===== src/rtl/mem_arbiter.sv =====
// Two-port arbiter in front of a single-port synchronous memory, with locked sequences.
// Build option: define MEM_ARB_RR_EN for round-robin arbitration (default is fixed priority, port 0 first).
//
// state | meaning
// IDLE  | arbitrate between both ports
// LOCK0 | bus held by port 0, port 1 waits
// LOCK1 | bus held by port 1, port 0 waits
module mem_arbiter #(
    parameter int AWIDTH   = 16,
    parameter int DWIDTH   = 16,
    parameter int MAX_LOCK = 8
) (
    input  logic              clk,
    input  logic              rst,
    input  logic              p0_req,
    input  logic              p0_we,
    input  logic              p0_lock,
    input  logic [AWIDTH-2:0] p0_addr,
    input  logic [DWIDTH-1:0] p0_wdata,
    output logic              p0_gnt,
    output logic              p0_rvalid,
    output logic [DWIDTH-1:0] p0_rdata,
    input  logic              p1_req,
    input  logic              p1_we,
    input  logic              p1_lock,
    input  logic [AWIDTH-2:0] p1_addr,
    input  logic [DWIDTH-1:0] p1_wdata,
    output logic              p1_gnt,
    output logic              p1_rvalid,
    output logic [DWIDTH-1:0] p1_rdata,
    output logic              mem_re,
    output logic              mem_we,
    output logic [AWIDTH-2:0] mem_addr,
    output logic [DWIDTH-1:0] mem_wdata,
    input  logic [DWIDTH-1:0] mem_rdata
);
    localparam int CW = $clog2(MAX_LOCK + 1);

    typedef enum logic [1:0] {IDLE, LOCK0, LOCK1} state_t;

    state_t          state, state_nxt;
    logic [CW-1:0]   lock_cnt, lock_cnt_nxt;
    logic            yield, yield_nxt;
    logic            last, last_nxt;     // last granted port (1 = port 1)
    logic            contend_p1;
    logic            any_gnt, w_we, w_lock;

`ifdef MEM_ARB_RR_EN
    assign contend_p1 = ~last;
`else
    assign contend_p1 = yield & ~last;
`endif

    always_comb begin
        p0_gnt = 1'b0;
        p1_gnt = 1'b0;
        case (state)
            LOCK0:   p0_gnt = p0_req;
            LOCK1:   p1_gnt = p1_req;
            default: begin
                if (p0_req && p1_req) begin
                    p1_gnt = contend_p1;
                    p0_gnt = ~contend_p1;
                end else begin
                    p0_gnt = p0_req;
                    p1_gnt = p1_req;
                end
            end
        endcase
        if (rst) begin
            p0_gnt = 1'b0;
            p1_gnt = 1'b0;
        end
    end

    assign any_gnt   = p0_gnt | p1_gnt;
    assign w_we      = p1_gnt ? p1_we   : p0_we;
    assign w_lock    = p1_gnt ? p1_lock : p0_lock;
    assign mem_re    = any_gnt & ~w_we;
    assign mem_we    = any_gnt & w_we;
    assign mem_addr  = !any_gnt ? '0 : (p1_gnt ? p1_addr  : p0_addr);
    assign mem_wdata = !any_gnt ? '0 : (p1_gnt ? p1_wdata : p0_wdata);
    assign p0_rdata  = mem_rdata;
    assign p1_rdata  = mem_rdata;

    always_comb begin
        state_nxt    = state;
        lock_cnt_nxt = lock_cnt;
        yield_nxt    = yield;
        last_nxt     = last;
        if (any_gnt) begin
            last_nxt  = p1_gnt;
            yield_nxt = 1'b0;
            if (state == IDLE) begin
                if (w_lock) begin
                    if (MAX_LOCK <= 1) begin
                        yield_nxt    = 1'b1;
                        lock_cnt_nxt = '0;
                    end else begin
                        state_nxt    = p1_gnt ? LOCK1 : LOCK0;
                        lock_cnt_nxt = CW'(1);
                    end
                end
            end else if (!w_lock) begin
                state_nxt    = IDLE;
                lock_cnt_nxt = '0;
            end else if (lock_cnt == CW'(MAX_LOCK - 1)) begin
                // hold limit reached: force release and let the other port in next
                state_nxt    = IDLE;
                lock_cnt_nxt = '0;
                yield_nxt    = 1'b1;
            end else begin
                lock_cnt_nxt = lock_cnt + CW'(1);
            end
        end
    end

    always_ff @(posedge clk or posedge rst) begin
        if (rst) begin
            state     <= IDLE;
            lock_cnt  <= '0;
            yield     <= 1'b0;
            last      <= 1'b1;
            p0_rvalid <= 1'b0;
            p1_rvalid <= 1'b0;
        end else begin
            state     <= state_nxt;
            lock_cnt  <= lock_cnt_nxt;
            yield     <= yield_nxt;
            last      <= last_nxt;
            p0_rvalid <= p0_gnt & ~p0_we;
            p1_rvalid <= p1_gnt & ~p1_we;
        end
    end
endmodule


===== config.mk =====
export PLATFORM = asap7
export DESIGN_NAME = mem_arbiter
export DESIGN_NICKNAME = d
export VERILOG_FILES = /design/src/rtl/mem_arbiter.sv
export SDC_FILE = /design/constraint.sdc
export NUM_CORES = 1
export LEC_CHECK = 0
export BUFFER_PORTS_ARGS = -buffer_cell BUFx3_ASAP7_75t_R
export CAP_MARGIN = 20
export CORE_ASPECT_RATIO = 2
export CORE_MARGIN = 1.5
export CORE_UTILIZATION = 44
export CORNER = TC
export DETAILED_ROUTE_END_ITERATION = 10
export GPL_TIMING_DRIVEN = 0
export PLACE_DENSITY = 0.9
export SYNTH_ARGS = -nofsm -noshare
export SYNTH_HDL_FRONTEND = slang
export SYNTH_SLANG_ARGS = --single-unit

===== constraint.sdc =====
# times in ps, capacitances in fF
create_clock -name clk -period 720 [get_ports clk]
set_input_delay 72 -clock clk [delete_from_list [all_inputs] [get_ports clk]]
set_output_delay 72 -clock clk [all_outputs]
set_load 10 [all_outputs]

==> results of run 1 <==
routing by layer:
layer  global-route usage  wire length, µm
M7                      0                0
M6                      0                0
M4                 0.0506              113
M5                 0.0590               89
M3                  0.168              350
M2                  0.146              218
worst max-delay path by stage:
| stage | endpoint | from | slack [ps] | depth (start not counted) |
|---|---|---|---|---|
| 3_5_place_dp | mem_wdata[14] | rst | 335 | 9 |
| 3_3_place_gp | mem_wdata[14] | rst | 335 | 9 |
| 5_1_grt | mem_wdata[14] | state[1] | 287 | 8 |
| 6_report | mem_wdata[14] | state[1] | 299 | 8 |
| 2_1_floorplan | mem_addr[10] | state[1] | 380 | 7 |
| 4_1_cts | mem_wdata[14] | state[1] | 299 | 8 |
registers in the layout (all words and copies together), names as in the netlist:
register and count:
p0_rvalid 1, yield 1, state 2, p1_rvalid 1
lock_cnt 4, last 1
cell usage after synthesis (3+ instances only):
| cell type | number |
|---|---|
| INVx1 | 12 |
| BUFx3 | 5 |
| OA211x2 | 4 |
| AO21x1 | 34 |
| DFFASRHQNx1 | 10 |
| AND2x2 | 30 |
| OAI21x1 | 3 |
| AND2x4 | 8 |
| AND3x1 | 35 |
| NOR2x1 | 6 |
| OR3x1 | 5 |
| OA21x2 | 5 |
| BUFx2 | 39 |
| BUFx6f | 4 |
per-stage QoR:
stage          worst slack [ps]  instances  hold WS [ps]  total power, µW
2_1_floorplan               380        228          54.0              144
5_1_grt                     287        444          33.5              199
4_1_cts                     299        444          36.0              193
3_3_place_gp                335        440          57.0              177
3_5_place_dp                335        440          57.3              178
6_report                    299        444          36.1              192
cells in the final DEF, fill, tap and decap left out, types with 2 or more instances in the layout:
| master | synthesis | layout |
|---|---|---|
| AO21x1 | 34 | 34 |
| DFFASRHQNx1 | 10 | 10 |
| OAI21x1 | 3 | 3 |
| AND3x1 | 35 | 35 |
| TIEHIx1 | 1 | 10 |
| AO32x1 | 2 | 2 |
| INVx4 | 2 | 2 |
| OA211x2 | 4 | 4 |
| BUFx6f | 4 | 4 |
| INVx1 | 12 | 12 |
| OA21x2 | 5 | 5 |
| NOR2x1 | 6 | 6 |
| AND2x2 | 30 | 30 |
| AOI21x1 | 2 | 2 |
| BUFx3 | 5 | 143 |
| AND2x4 | 8 | 8 |
| OR3x1 | 5 | 5 |
| BUFx2 | 39 | 42 |
logic make-up (layout without fill, tap and decap cells):
family | count (synthesis) | count (layout) | synth area share
adders and majority gates | 1 | 1 | 0.00579
DFF | 10 | 10 | 0.167
AOI/OAI and AO/OA | 54 | 54 | 0.245
and+or+nand+nor | 90 | 90 | 0.375
other | 1 | 10 | 0.00193
buffers and inverters | 63 | 205 | 0.205
critical path, delay by kind of cell (launching register included):
family / cells / cell delay (ps)
flip-flops: 1 / 87
AND/OR/NAND/NOR: 2 / 55
buffers and inverters: 4 / 108
AO/OA/AOI/OAI: 2 / 54
cell type report:
type	count	area (µm²)	share of cell area
Multi-Input combinational cell	145	14.2	0.377
Timing Repair Buffer	138	12.1	0.320
Buffer	48	3.86	0.103
Sequential cell	10	3.79	0.101
Tap cell	74	2.16	0.0573
Inverter	15	0.773	0.0205
Tie cell	10	0.437	0.0116
Clock buffer	4	0.394	0.0104
power groups by stage:
stage	clock [µW]	sequential (µW)	combinational [µW]
2_1_floorplan	0	26.6	118
3_3_place_gp	0	27.4	150
3_5_place_dp	0	27.7	151
4_1_cts	14.7	27.3	151
5_1_grt	15.5	27.7	155
6_report	14.8	27.2	150
==> flow_summary.json, run 1 <==
{
  "clock_latency_ps": 41,
  "r2r_slack_ps": 432,
  "post-cts-setup-buffers": 0,
  "detail-route-antenna-nets": 0,
  "netlist_instances": 219,
  "die_height_um": 13.1,
  "synth-seq-cells": 10,
  "cp_data_arrival_time_ps": 349,
  "grt_pass1_vias": 2488,
  "seqPwrFrac": 0.142,
  "pin_count": 155,
  "crit_path_max_incr_delay_ps": 87,
  "cts_buffers": 3,
  "cts.repair.resized": 0,
  "path_common_cell": "BUFx3",
  "yosys_warnings": 1,
  "netlist_area_um2": 22.7,
  "via_per_inst": 5.57,
  "avgSynthCellArea_um2": 0.103,
  "hp-class": "in -> async",
  "timing.rr.end": "lock_cnt[2]",
  "leakagePower_uw": 0.0368,
  "drt-pass1-iter-count": 4,
  "yosys-top-cells-area": "DFFASRHQNx1 17%, AND3x1 14%, AO21x1 13%",
  "place.gp.congestion": 0.526,
  "num_rows": 37,
  "final_hold_viol_count": 0,
  "reg2reg_depth": 6,
  "yosysSeqAreaShare": 0.167,
  "insertedDiodeCount": 0,
  "clkTransAtPathRegs_ps": 20,
  "worst-path-max-fanout": 10,
  "slowest_stage": "DFFASRHQNx1",
  "core_um2": 50.2,
  "die_w_um": 8.07,
  "r2r_start": "state[1]",
  "slew_violations": 0,
  "worstSetupStartpointType": "register",
  "portBuffers": 138,
  "pwr-share-comb": 0.782,
  "grt_pass1_wl_um": 1210,
  "overflow": 0,
  "fin_skew_ps": 2.48,
  "finalSetupViolCount": 0,
  "drive_above_1_share": 0.665,
  "drt_iter0_markers": 36,
  "drc": 0,
  "power.share.clock": 0.077,
  "wl_um": 771,
  "placed_cell_area_um2": 37.3,
  "post-route-util": 0.751,
  "detail_route.wl_per_cell_um": 1.74,
  "place_hpwl_um": 704,
  "powerDensity_nw_per_um2": 5100,
  "cts_num_sinks": 10,
  "die-area_um2": 106,
  "synth_top_flop_cell": "DFFASRHQNx1",
  "yosysTopAreaCell": "DFFASRHQNx1",
  "clock.fmax_mhz": 2380,
  "initial_utilization": 0.452,
  "fillCellCount": 286,
  "tightest_slew_ps": 71.7,
  "cts_tree": "done",
  "period_share": 0.584,
  "ir_drop_v": 0.00205,
  "slew_headroom": 0.776,
  "areaGrowthSynthToFinish_pct": 66.3,
  "cts-root-buf": "BUFx2",
  "final.setup.tns_ps": 0,
  "swShare": 0.512,
  "ys_types": 30,
  "ctsLongestPathBuffers": 2,
  "vias": 2474,
  "path_cells": "INVx3 > AO221x1 > BUFx3 > NAND2x2 > BUFx6f > AO21x1 > AND2x4 > BUFx3",
  "critPathKind": "reg -> out",
  "synth_top_area_share": 0.167,
  "status": "finished, final reports clean",
  "maxCapViolations": 0,
  "nets": 457,
  "grt_setup_unrepaired": "false",
  "cp.required_ps": 648,
  "postCtsHoldBufs": 0,
  "fin_crit_ps": 421,
  "synthArstFlopShare": 1.00,
  "crit_path_end_kind": "primary output",
  "grt_max_degree": 13,
  "internal-power_uw": 93.9,
  "htreeDepth": 1,
  "final_area_um2": 37.7,
  "p_sw_uw": 98.4,
  "grt_usage": 0.0863
}
Note: power is estimated with default switching activity, not from simulation.
==> run 2, diff against run 1 <==
CORE_UTILIZATION = 41   (was 44)
PLACE_DENSITY = 0.85   (was 0.9)
clock period = 430 ps   (was 720 ps; I/O delays follow)
==> flow_summary.json, run 2 (synthesis results as in run 1) <==
{
  "crit_path_max_incr_delay_ps": 88,
  "postCtsHoldBufs": 0,
  "die-area_um2": 112,
  "slew_violations": 0,
  "drive_above_1_share": 0.665,
  "slowest_stage": "DFFASRHQNx1",
  "insertedDiodeCount": 0,
  "reg2reg_depth": 6,
  "clkTransAtPathRegs_ps": 22,
  "status": "finished, final reports clean",
  "num_rows": 38,
  "via_per_inst": 5.53,
  "worstSetupStartpointType": "register",
  "m2Wirelength_um": 214,
  "finalSetupViolCount": 0,
  "final_hold_viol_count": 0,
  "post-cts-setup-buffers": 0,
  "core_um2": 53.7,
  "cts_tree": "done",
  "r2r_start": "state[1]",
  "place_hpwl_um": 699,
  "path_common_cell": "BUFx3",
  "drt_iter0_markers": 43,
  "htreeDepth": 1,
  "r2r_slack_ps": 142,
  "hp-class": "in -> async",
  "tightest_slew_ps": 72.5,
  "fin_crit_ps": 395,
  "final.setup.tns_ps": 0,
  "period_share": 0.919,
  "slew_headroom": 0.773,
  "pin_count": 155,
  "endpoint": "mem_wdata[13]",
  "cts_buffers": 3,
  "leakagePower_uw": 0.0368,
  "critPathKind": "reg -> out",
  "drc": 0,
  "wl_m4_um": 134,
  "grt_setup_unrepaired": "false",
  "die_w_um": 8.26,
  "clock.fmax_mhz": 2530,
  "timing.rr.end": "lock_cnt[2]",
  "ir_drop_v": 0.00450,
  "crit_start": "state[1]",
  "cts.repair.resized": 0,
  "largest_reg_flops": 4,
  "detail_route.wl_per_cell_um": 1.73,
  "powerDensity_nw_per_um2": 8520,
  "p_total_uw": 322,
  "grt_usage": 0.0843,
  "cts-root-buf": "BUFx2",
  "grt_pass1_wl_um": 1220,
  "place.gp.congestion": 0.504,
  "worst_path_dominant_cell_family": "buffers and inverters",
  "mostFrequentLayoutCells": "143 x BUFx3, 42 x BUFx2, 35 x AND3x1, 34 x AO21x1, 30 x AND2x2",
  "detail-route-antenna-nets": 0,
  "ctsLongestPathBuffers": 2,
  "crit_path_end_kind": "primary output",
  "overflow": 0,
  "wl_um": 773,
  "nets": 457,
  "final_common_cell": "BUFx3",
  "portBuffers": 138,
  "vias": 2466,
  "crit_buf_inv": 4,
  "largest-register": "lock_cnt",
  "cts_num_sinks": 10,
  "cp.required_ps": 387,
  "grt_pass1_vias": 2522,
  "path_cells": "INVx3 > AO221x1 > BUFx3 > NAND2x2 > BUFx6f > AO21x1 > AND2x4 > BUFx3",
  "initial_utilization": 0.422,
  "fin_skew_ps": 2.41,
  "worst-path-max-fanout": 10,
  "drt-pass1-iter-count": 3,
  "crit_cells": 8,
  "maxCapViolations": 0,
  "top_regs": "lock_cnt (4), state (2)",
  "cp_data_arrival_time_ps": 352,
  "grt_max_degree": 13,
  "die_height_um": 13.5,
  "hold_ws_ps": 8.53,
  "areaGrowthSynthToFinish_pct": 66.5,
  "clock_latency_ps": 40,
  "route.m3.wl_um": 339
}
run 2: cell counts in the layout (fill, tap and decap cells not counted):
Identical to the previous run, type by type.
run 2: worst min path at each step:
stage | start | end | slack [ps]
2_1_floorplan | rst | lock_cnt[0] | 28
3_5_place_dp | rst | p0_rvalid | 55
3_3_place_gp | rst | p0_rvalid | 54
5_1_grt | rst | p0_rvalid | 7
6_report | rst | lock_cnt[0] | 9
4_1_cts | rst | lock_cnt[0] | 8
run 2: per-stage QoR:
step	setup slack (ps)	cells	cell area [µm²]	util
floorplan	119	228	23.1	-
global placement	86.7	442	37.3	0.695
detailed placement	84.6	442	37.3	0.695
CTS	37.3	446	37.7	0.702
global route	22.1	446	37.7	0.702
finish	34.8	446	37.7	0.702
run 2: area by class of cell:
type | instances | area (µm²)
fillers | 308 | 16.0
flip-flops and latches | 10 | 3.79
multi-input cells | 145 | 14.2
repair buffers | 138 | 12.1
well taps | 76 | 2.22
inverters | 15 | 0.773
clock buffers | 4 | 0.394
plain buffers | 48 | 3.86
tie cells | 10 | 0.437
run 2: where the power goes:
group | internal [µW] | switching, µW | total, µW | leakage (µW)
Sequential | 35.4 | 9.95 | 45.4 | 0.00161
Clock | 14.9 | 10.2 | 25.1 | 0.000443
Combinational | 107 | 144 | 251 | 0.0347
Total | 157 | 164 | 322 | 0.0368
run 2: metal layers:
layer | global-route usage | up-vias | part of all wire
M2 | 0.151 | 1188 | 0.28
M6 | 0 | 0 | 0
M5 | 0.0536 | 0 | 0.11
M1 | - | 996 | -
M4 | 0.0495 | 68 | 0.17
M7 | 0 | - | 0
M3 | 0.161 | 214 | 0.44
==> run 3, diff against run 2 <==
CORE_ASPECT_RATIO = 1.5   (was 2)
clock period = 390 ps   (was 430 ps; I/O delays follow)
==> flow_summary.json, run 3 (synthesis results as in run 1) <==
{
  "status": "finished, final reports clean",
  "nets": 460,
  "worst-path-max-fanout": 10,
  "post-cts-setup-buffers": 0,
  "grt_setup_unrepaired": "false",
  "top_regs": "lock_cnt (4), state (2)",
  "hold_ws_ps": 2.92,
  "postCtsHoldBufs": 0,
  "drive_above_1_share": 0.668,
  "core_um2": 53.9,
  "detail_route.wl_per_cell_um": 1.72,
  "maxCapViolations": 0,
  "num_rows": 33,
  "die_height_um": 12.1,
  "insertedDiodeCount": 0,
  "detail-route-antenna-nets": 0,
  "fillCellCount": 328,
  "vias": 2513,
  "slew_headroom": 0.795,
  "drc": 0,
  "via_per_inst": 5.72,
  "cts_buffers": 3,
  "place.gp.congestion": 0.522,
  "hp-class": "in -> async",
  "cts_tree": "done",
  "initial_utilization": 0.420,
  "largest-register": "lock_cnt",
  "pwr-share-comb": 0.789,
  "critPathKind": "reg -> out",
  "leakagePower_uw": 0.0371,
  "ctsLongestPathBuffers": 2,
  "wl_um": 753,
  "cts-root-buf": "BUFx2",
  "grt_usage": 0.0793,
  "tightest_slew_ps": 65.7,
  "die_w_um": 9.07,
  "drt-pass1-iter-count": 2,
  "cts.repair.resized": 0,
  "internal-power_uw": 179,
  "ir_drop_v": 0.00207,
  "powerDensity_nw_per_um2": 9570,
  "clock_latency_ps": 40,
  "portBuffers": 138,
  "place_hpwl_um": 668,
  "cp_data_arrival_time_ps": 338,
  "reg2reg_depth": 6,
  "worstSetupStartpointType": "register",
  "grt_pass1_wl_um": 1150,
  "pin_count": 155,
  "overflow": 0,
  "cts_num_sinks": 10,
  "final_hold_viol_count": 0,
  "grt_max_degree": 13,
  "finalSetupViolCount": 0,
  "swShare": 0.504,
  "largest_reg_flops": 4,
  "htreeDepth": 1,
  "cp.required_ps": 351,
  "slew_violations": 0,
  "clock.fmax_mhz": 2650,
  "crit_path_end_kind": "primary output",
  "drt_iter0_markers": 31,
  "period_share": 0.966,
  "final_common_cell": "BUFx3",
  "seqPwrFrac": 0.136,
  "die-area_um2": 110,
  "power.share.clock": 0.076,
  "fin_skew_ps": 3.46,
  "clkTransAtPathRegs_ps": 22,
  "areaGrowthSynthToFinish_pct": 66.4,
  "final.setup.tns_ps": 0,
  "fin_crit_ps": 377,
  "mostFrequentLayoutCells": "146 x BUFx3, 42 x BUFx2, 35 x AND3x1, 34 x AO21x1, 30 x AND2x2",
  "grt_pass1_vias": 2483,
  "p_sw_uw": 182
}
-- run 3: cell types whose count changed in the layout (fill, tap and decap cells not counted), sizes merged --
| cell | previous run | this run |
|---|---|---|
| BUF | 190 | 193 |
-- run 3: layout make-up --
type / instances / area (µm²) / share of cell area
clock buffers: 4 / 0.394 / 0.0104
well taps: 66 / 1.92 / 0.0510
repair buffers: 141 / 12.3 / 0.327
flip-flops and latches: 10 / 3.79 / 0.101
plain buffers: 48 / 3.86 / 0.102
tie cells: 10 / 0.437 / 0.0116
multi-input cells: 145 / 14.2 / 0.376
inverters: 15 / 0.773 / 0.0205
-- run 3: stage by stage --
| step | setup slack (ps) | cell area [µm²] | utilization | std cells | total power (µW) |
|---|---|---|---|---|---|
| 6_report | 13.1 | 37.7 | 0.700 | 439 | 361 |
| 4_1_cts | 3.74 | 37.4 | 0.695 | 436 | 354 |
| 2_1_floorplan | 83.3 | 23.1 | - | 228 | 267 |
| 3_3_place_gp | 53.3 | 37.0 | 0.688 | 432 | 326 |
| 5_1_grt | 0.856 | 37.7 | 0.700 | 439 | 373 |
| 3_5_place_dp | 51.3 | 37.0 | 0.688 | 432 | 328 |
-- run 3: worst max-delay path, cell delays in order (launching register included) --
cell,delay (ps)
DFFASRHQNx1,80
INVx3,18
AO221x1,31
BUFx3,28
NAND2x2,35
BUFx6f,31
AO21x1,23
AND2x4,19
BUFx3,28
-- run 3: power by group through the flow --
stage | logic, µW | registers [µW] | clock network [µW]
floorplan | 218 | 49.1 | 0
global placement | 276 | 50.4 | 0
detailed placement | 277 | 50.6 | 0
CTS | 277 | 50.0 | 26.9
global route | 295 | 49.5 | 28.7
finish | 284 | 48.9 | 27.3
-- run 3: worst paths after layout --
check	start	endpoint	slack, ps
setup reg to reg	state[1]	lock_cnt[2]	110
hold / removal	rst	state[1]	3
setup / recovery	state[1]	mem_wdata[12]	13
hold reg to reg	last	last	56
max in group asynchronous	rst	last	355
min in group clk	p1_we	p1_rvalid	7
-- run 3: per-layer routing --
| metal | global-route usage | wire (µm) | up-vias | share of wire |
|---|---|---|---|---|
| M7 | 0 | 0 | - | 0 |
| M6 | 0 | 0 | 0 | 0 |
| M5 | 0.0423 | 70 | 0 | 0.093 |
| M4 | 0.0502 | 150 | 66 | 0.20 |
| M3 | 0.148 | 306 | 230 | 0.41 |
| M2 | 0.152 | 226 | 1215 | 0.30 |
| M1 | - | - | 1002 | - |
